$ cat config.mk
export PLATFORM = asap7
export DESIGN_NAME = gestor_salidas_bus
export DESIGN_NICKNAME = d
export VERILOG_FILES = /design/src/rtl/salidas_pkg.sv /design/src/rtl/contador_espera.sv /design/src/rtl/gestor_salidas_bus.sv
export SDC_FILE = /design/constraint.sdc
export NUM_CORES = 1
export LEC_CHECK = 0
export CORE_ASPECT_RATIO = 0.75
export CORE_MARGIN = 1
export CORE_UTILIZATION = 35
export CORNER = WC
export DETAILED_ROUTE_END_ITERATION = 7
export DONT_BUFFER_PORTS = 1
export HOLD_SLACK_MARGIN = 12.0
export SLEW_MARGIN = 30
export SYNTH_ARGS = -nofsm -noshare
export SYNTH_HDL_FRONTEND = slang
export SYNTH_HIERARCHICAL = 1
export SYNTH_MINIMUM_KEEP_SIZE = 0
export SYNTH_SLANG_ARGS = --single-unit
$ cat constraint.sdc
# times in ps, capacitances in fF
create_clock -name i_Clk -period 680 [get_ports i_Clk]
set_input_delay 68 -clock i_Clk [delete_from_list [all_inputs] [get_ports i_Clk]]
set_output_delay 68 -clock i_Clk [all_outputs]
set_load 2 [all_outputs]
$ cat src/rtl/salidas_pkg.sv
// Shared types for the bus output manager: FSM state encoding and Sel_Salidas codes.
package salidas_pkg;

  typedef enum logic [1:0] {
    IDLE   = 2'd0,
    ACCESS = 2'd1,
    DONE   = 2'd2
  } state_e;

  localparam logic [1:0] SEL_NOP    = 2'b00;
  localparam logic [1:0] SEL_RD     = 2'b01;
  localparam logic [1:0] SEL_WR_NUM = 2'b10;
  localparam logic [1:0] SEL_WR_RX  = 2'b11;

endpackage

$ cat src/rtl/contador_espera.sv
// Clearable up-counter that flags expiry once TIMEOUT_CYC counted cycles have elapsed.
module contador_espera #(
  parameter int TIMEOUT_CYC = 16
) (
  input  logic i_Clk,
  input  logic i_Reset,
  input  logic i_Clr,
  input  logic i_En,
  output logic o_Expired
);

  localparam int CNT_W = (TIMEOUT_CYC > 2) ? $clog2(TIMEOUT_CYC) : 1;

  logic [CNT_W-1:0] cnt_q, cnt_d;

  // Expiry is raised during the TIMEOUT_CYC-th enabled cycle so the owner can act on that edge.
  assign o_Expired = i_En && (cnt_q == CNT_W'(TIMEOUT_CYC - 1));

  always_comb begin
    cnt_d = cnt_q;
    if (i_Clr)
      cnt_d = '0;
    else if (i_En && !o_Expired)
      cnt_d = cnt_q + 1'b1;
  end

  always_ff @(posedge i_Clk or posedge i_Reset) begin
    if (i_Reset) cnt_q <= '0;
    else         cnt_q <= cnt_d;
  end

endmodule

$ cat src/rtl/gestor_salidas_bus.sv
// Registered bus output manager with req/ack handshake and read-data capture.
// Define GESTOR_SALIDAS_TIMEOUT_EN to add the ack watchdog (contador_espera).
module gestor_salidas_bus
  import salidas_pkg::*;
#(
  parameter int DATA_W      = 8,
  parameter int RY_W        = 3,
  parameter int NUM_W       = 3,
  parameter int TIMEOUT_CYC = 16
) (
  input  logic              i_Clk,
  input  logic              i_Reset,
  input  logic              i_Start,
  input  logic [1:0]        Sel_Salidas,
  input  logic [DATA_W-1:0] RX,
  input  logic [RY_W-1:0]   RY,
  input  logic [NUM_W-1:0]  Num,
  input  logic              i_Ack,
  input  logic [DATA_W-1:0] i_Datain,
  output logic [DATA_W-1:0] o_Dataout,
  output logic [DATA_W-1:0] o_Addressdata,
  output logic              o_ReadWrite,
  output logic              o_Req,
  output logic [DATA_W-1:0] o_ReadData,
  output logic              o_Busy,
  output logic              o_Done,
  output logic              o_Timeout
);

  state_e            state_q, state_d;
  logic [DATA_W-1:0] addr_q, addr_d;
  logic [DATA_W-1:0] data_q, data_d;
  logic [DATA_W-1:0] rdata_q, rdata_d;
  logic              rw_q, rw_d;
  logic              expired;

`ifdef GESTOR_SALIDAS_TIMEOUT_EN
  logic tmo_q, tmo_d;

  contador_espera #(
    .TIMEOUT_CYC (TIMEOUT_CYC)
  ) u_contador_espera (
    .i_Clk     (i_Clk),
    .i_Reset   (i_Reset),
    .i_Clr     (state_q != ACCESS),
    .i_En      (state_q == ACCESS),
    .o_Expired (expired)
  );

  assign o_Timeout = tmo_q;
`else
  assign expired   = 1'b0;
  assign o_Timeout = 1'b0;
`endif

  assign o_Dataout     = data_q;
  assign o_Addressdata = addr_q;
  assign o_ReadWrite   = rw_q;
  assign o_ReadData    = rdata_q;
  assign o_Req         = (state_q == ACCESS);
  assign o_Busy        = (state_q == ACCESS) || (state_q == DONE);
  assign o_Done        = (state_q == DONE);

  always_comb begin
    state_d = state_q;
    addr_d  = addr_q;
    data_d  = data_q;
    rw_d    = rw_q;
    rdata_d = rdata_q;
`ifdef GESTOR_SALIDAS_TIMEOUT_EN
    tmo_d   = 1'b0;
`endif
    case (state_q)
      IDLE: begin
        if (i_Start) begin
          case (Sel_Salidas)
            SEL_RD: begin
              addr_d = DATA_W'(RY);
              data_d = '0;
              rw_d   = 1'b0;
            end
            SEL_WR_NUM: begin
              addr_d = RX;
              data_d = DATA_W'(Num);
              rw_d   = 1'b1;
            end
            SEL_WR_RX: begin
              addr_d = DATA_W'(RY);
              data_d = RX;
              rw_d   = 1'b1;
            end
            default: begin
              addr_d = '0;
              data_d = '0;
              rw_d   = 1'b0;
            end
          endcase
          // A NOP completes without ever raising o_Req.
          state_d = (Sel_Salidas == SEL_NOP) ? DONE : ACCESS;
        end
      end
      ACCESS: begin
        // Ack takes priority over a simultaneous watchdog expiry.
        if (i_Ack) begin
          if (!rw_q) rdata_d = i_Datain;
          state_d = DONE;
        end else if (expired) begin
`ifdef GESTOR_SALIDAS_TIMEOUT_EN
          tmo_d   = 1'b1;
`endif
          state_d = DONE;
        end
      end
      DONE: begin
        addr_d  = '0;
        data_d  = '0;
        rw_d    = 1'b0;
        state_d = IDLE;
      end
      default: state_d = IDLE;
    endcase
  end

  always_ff @(posedge i_Clk or posedge i_Reset) begin
    if (i_Reset) begin
      state_q <= IDLE;
      addr_q  <= '0;
      data_q  <= '0;
      rw_q    <= 1'b0;
      rdata_q <= '0;
`ifdef GESTOR_SALIDAS_TIMEOUT_EN
      tmo_q   <= 1'b0;
`endif
    end else begin
      state_q <= state_d;
      addr_q  <= addr_d;
      data_q  <= data_d;
      rw_q    <= rw_d;
      rdata_q <= rdata_d;
`ifdef GESTOR_SALIDAS_TIMEOUT_EN
      tmo_q   <= tmo_d;
`endif
    end
  end

endmodule

==> flow_metrics.py <==
metrics = {
    "run_status": {
        "status": "completed",
    },
    "cells_and_area": {
        "fin_area_um2": 22.39,
        "mostFrequentLayoutCells": "37 x INVx1, 27 x DFFASRHQNx1, 27 x TIEHIx1, 18 x BUFx2, 13 x AO32x1",
        "layout_commonest_cell": "INVx1",
        "final_cells": 220,
        "drive_above_1_share_pct": 21.51,
        "fin_nets": 201,
        "n_antenna_cell": 0,
        "nFillCells": 288,
        "synthToLayoutAreaGrowth_pct": 10.18,
    },
    "sta": {
        "fin_hold_ws_ps": 18.60,
        "fin_crit_ps": 445.0,
        "final_hold_viol_count": 0,
        "setup_ws_ps": 235.0,
        "skew_ps": 7.875,
        "grt_setup_unrepaired": "no",
        "fmax_ghz": 2.247,
        "finalSetupTns_ps": 0,
        "slew_headroom_pct": 44.89,
        "period_share_pct": 65.44,
        "setup_violations": 0,
        "drv_slew": 0,
        "tightest_slew_ps": 176.3,
    },
    "setup_path": {
        "worst_r2r_endpoint": "o_Addressdata[7]",
        "r2r-start": "state_q[1]",
        "cp-end-kind": "primary output",
        "worstPathArrival_ps": 377,
        "ff2ff_path_depth": 3,
        "rrSetupSlack_ps": 304,
        "start_kind": "register",
        "criticalPathCategory": "reg2out",
        "required_ps": 612,
        "worstPathMaxFanout": 10,
        "setup.worst_path.start": "state_q[0]",
    },
    "worst_hold_path": {
        "min_to": "o_Dataout[6]",
        "hp-class": "in2reg",
        "hold_depth": 2,
        "hold_start": "RX[6]",
    },
    "clock_network": {
        "cts.sinks": 27,
        "clockRootBuffer": "BUFx2",
        "cts_max_level": 1,
        "hold_buffers": 10,
        "clk_pin_slew_ps": 64,
        "cts_buffers": 3,
        "clock_latency_ps": 74,
        "post_cts.repair.setup_buffers": 0,
        "ctsResizeCount": 0,
        "clockBufferDepth": 2,
        "cts_tree": "done",
    },
    "floorplan": {
        "rows": 24,
        "die-area_um2": 92.86,
        "fp.dieW_um": 10.80,
        "fp.dieH_um": 8.599,
        "pin_count": 57,
        "core_area_um2": 56.69,
        "start_util_pct": 35.85,
    },
    "route": {
        "wirelength_um": 415,
        "drt-pass1-iter-count": 3,
        "viasPerCell": 6.164,
        "num_vias": 1356,
        "ant_nets": 0,
        "drcViolationCount": 0,
        "drt_iter0_markers": 20,
        "wl_per_cell_um": 1.886,
    },
    "logic_synthesis": {
        "synth-seq-area-share_pct": 50.36,
        "yosysWarnings": 32,
        "yosysTopAreaCellShare_pct": 50.36,
        "synth_top_area_cell": "DFFASRHQNx1",
        "synth_area_leaders": "DFFASRHQNx1 50%, INVx1 8.2%, AO32x1 7.5%, BUFx3 5.6%, AND2x2 5.2%",
        "syn_inst": 149,
        "ys_seq_elements": 27,
        "synth_area_um2": 20.33,
        "yosys.cell_types.count": 21,
        "syn-mean-instance-area_um2": 0.1364,
    },
    "global_routing": {
        "grt_overflow": 0,
        "grt.total_usage_pct": 5.577,
        "grt_pass1_wl_um": 631,
        "grt_max_degree": 28,
        "first_global_vias": 1296,
    },
    "pwr": {
        "power_frac_seq_pct": 51.7,
        "p_int_mw": 0.06061,
        "combPwrFrac_pct": 33.3,
        "p_per_area_nw_per_um2": 4421,
        "ir_drop_mv": 0.7717,
        "clkPwrFrac_pct": 15.0,
        "netSwitchingPower_mw": 0.03822,
        "p_leak_nw": 172.8,
        "sw_frac_of_total_pct": 38.60,
    },
    "place": {
        "place_area_um2": 21.08,
        "placedCellCount": 202,
        "dp_hpwl_um": 314.9,
        "gp_congestion": 0.5511,
        "portBuffers": 0,
        "place_ws_ps": 316.3,
    },
    "flow_run": {
        "drv_cap": 0,
    },
}
per-layer routing:
metal	vias to the layer above	wire, um	global-route usage (%)
M1	495	-	-
M2	720	145	11.07
M3	104	176	9.987
M4	37	56	2.835
M5	0	36	3.722
M6	0	0	0
M7	-	0	0
cells by family (layout without fill, tap and decap cells):
kind of cell / after synthesis / in the layout / share of synthesized area [%]
buffers and inverters: 60 / 57 / 17.29
AO/OA/AOI/OAI: 35 / 35 / 19.01
flip-flops: 27 / 27 / 50.36
AND/OR/NAND/NOR: 25 / 25 / 12.91
other: 2 / 28 / 0.4304
Yosys cell counts (all sizes together):
cell       number
AND3            1
AO21            8
AND5            8
AND2           13
OAI21           1
INV            39
DFFASRHQN      27
AO22            3
OR4             1
TIEHI           1
AND4            1
AOI21           8
TIELO           1
BUF            21
AO32           13
OR2             1
OA21            2
worst max-delay path, stage by stage, from the launching register on:
cell and delay, ps:
DFFASRHQNx1 135, INVx1 67, AND2x2 59, OR2x2 41
area by class of cell:
class,instances,area [um2],area share [%]
flip-flops and latches,27,10.24,45.70
multi-input cells,60,6.488,28.97
inverters,39,1.735,7.747
well taps,48,1.400,6.250
tie cells,28,1.225,5.469
repair buffers,14,1.021,4.557
clock buffers,4,0.2916,1.302
state kept, by name (all words and copies together), names as in the netlist:
register and cells:
state_q 2, o_ReadData 8, o_Addressdata 8, o_ReadWrite 1, o_Dataout 8
power by group through the flow:
stage          clock network (mW)  registers, mW  logic [mW]
6_report                   0.0148         0.0512      0.0330
5_1_grt                    0.0163         0.0519      0.0355
4_1_cts                    0.0152         0.0512      0.0331
3_5_place_dp                    0         0.0522      0.0321
3_3_place_gp                    0         0.0520      0.0315
2_1_floorplan                   0         0.0509      0.0337
metrics by stage:
| step | total power, mW | util (%) |
|---|---|---|
| after floorplan | 0.08451 | - |
| after global placement | 0.08342 | 37.19 |
| after detailed placement | 0.08432 | 37.19 |
| after CTS | 0.09961 | 38.99 |
| after global routing | 0.1037 | 39.51 |
| final | 0.09901 | 39.51 |
worst max path at each step:
stage | endpoint | cells after the start
after floorplan | o_Busy | 3
after global placement | o_Dataout[0] | 3
after detailed placement | o_Dataout[4] | 3
after CTS | o_Busy | 3
after global routing | o_Busy | 3
final | o_Busy | 3
Note: power is estimated with default switching activity, not from simulation.
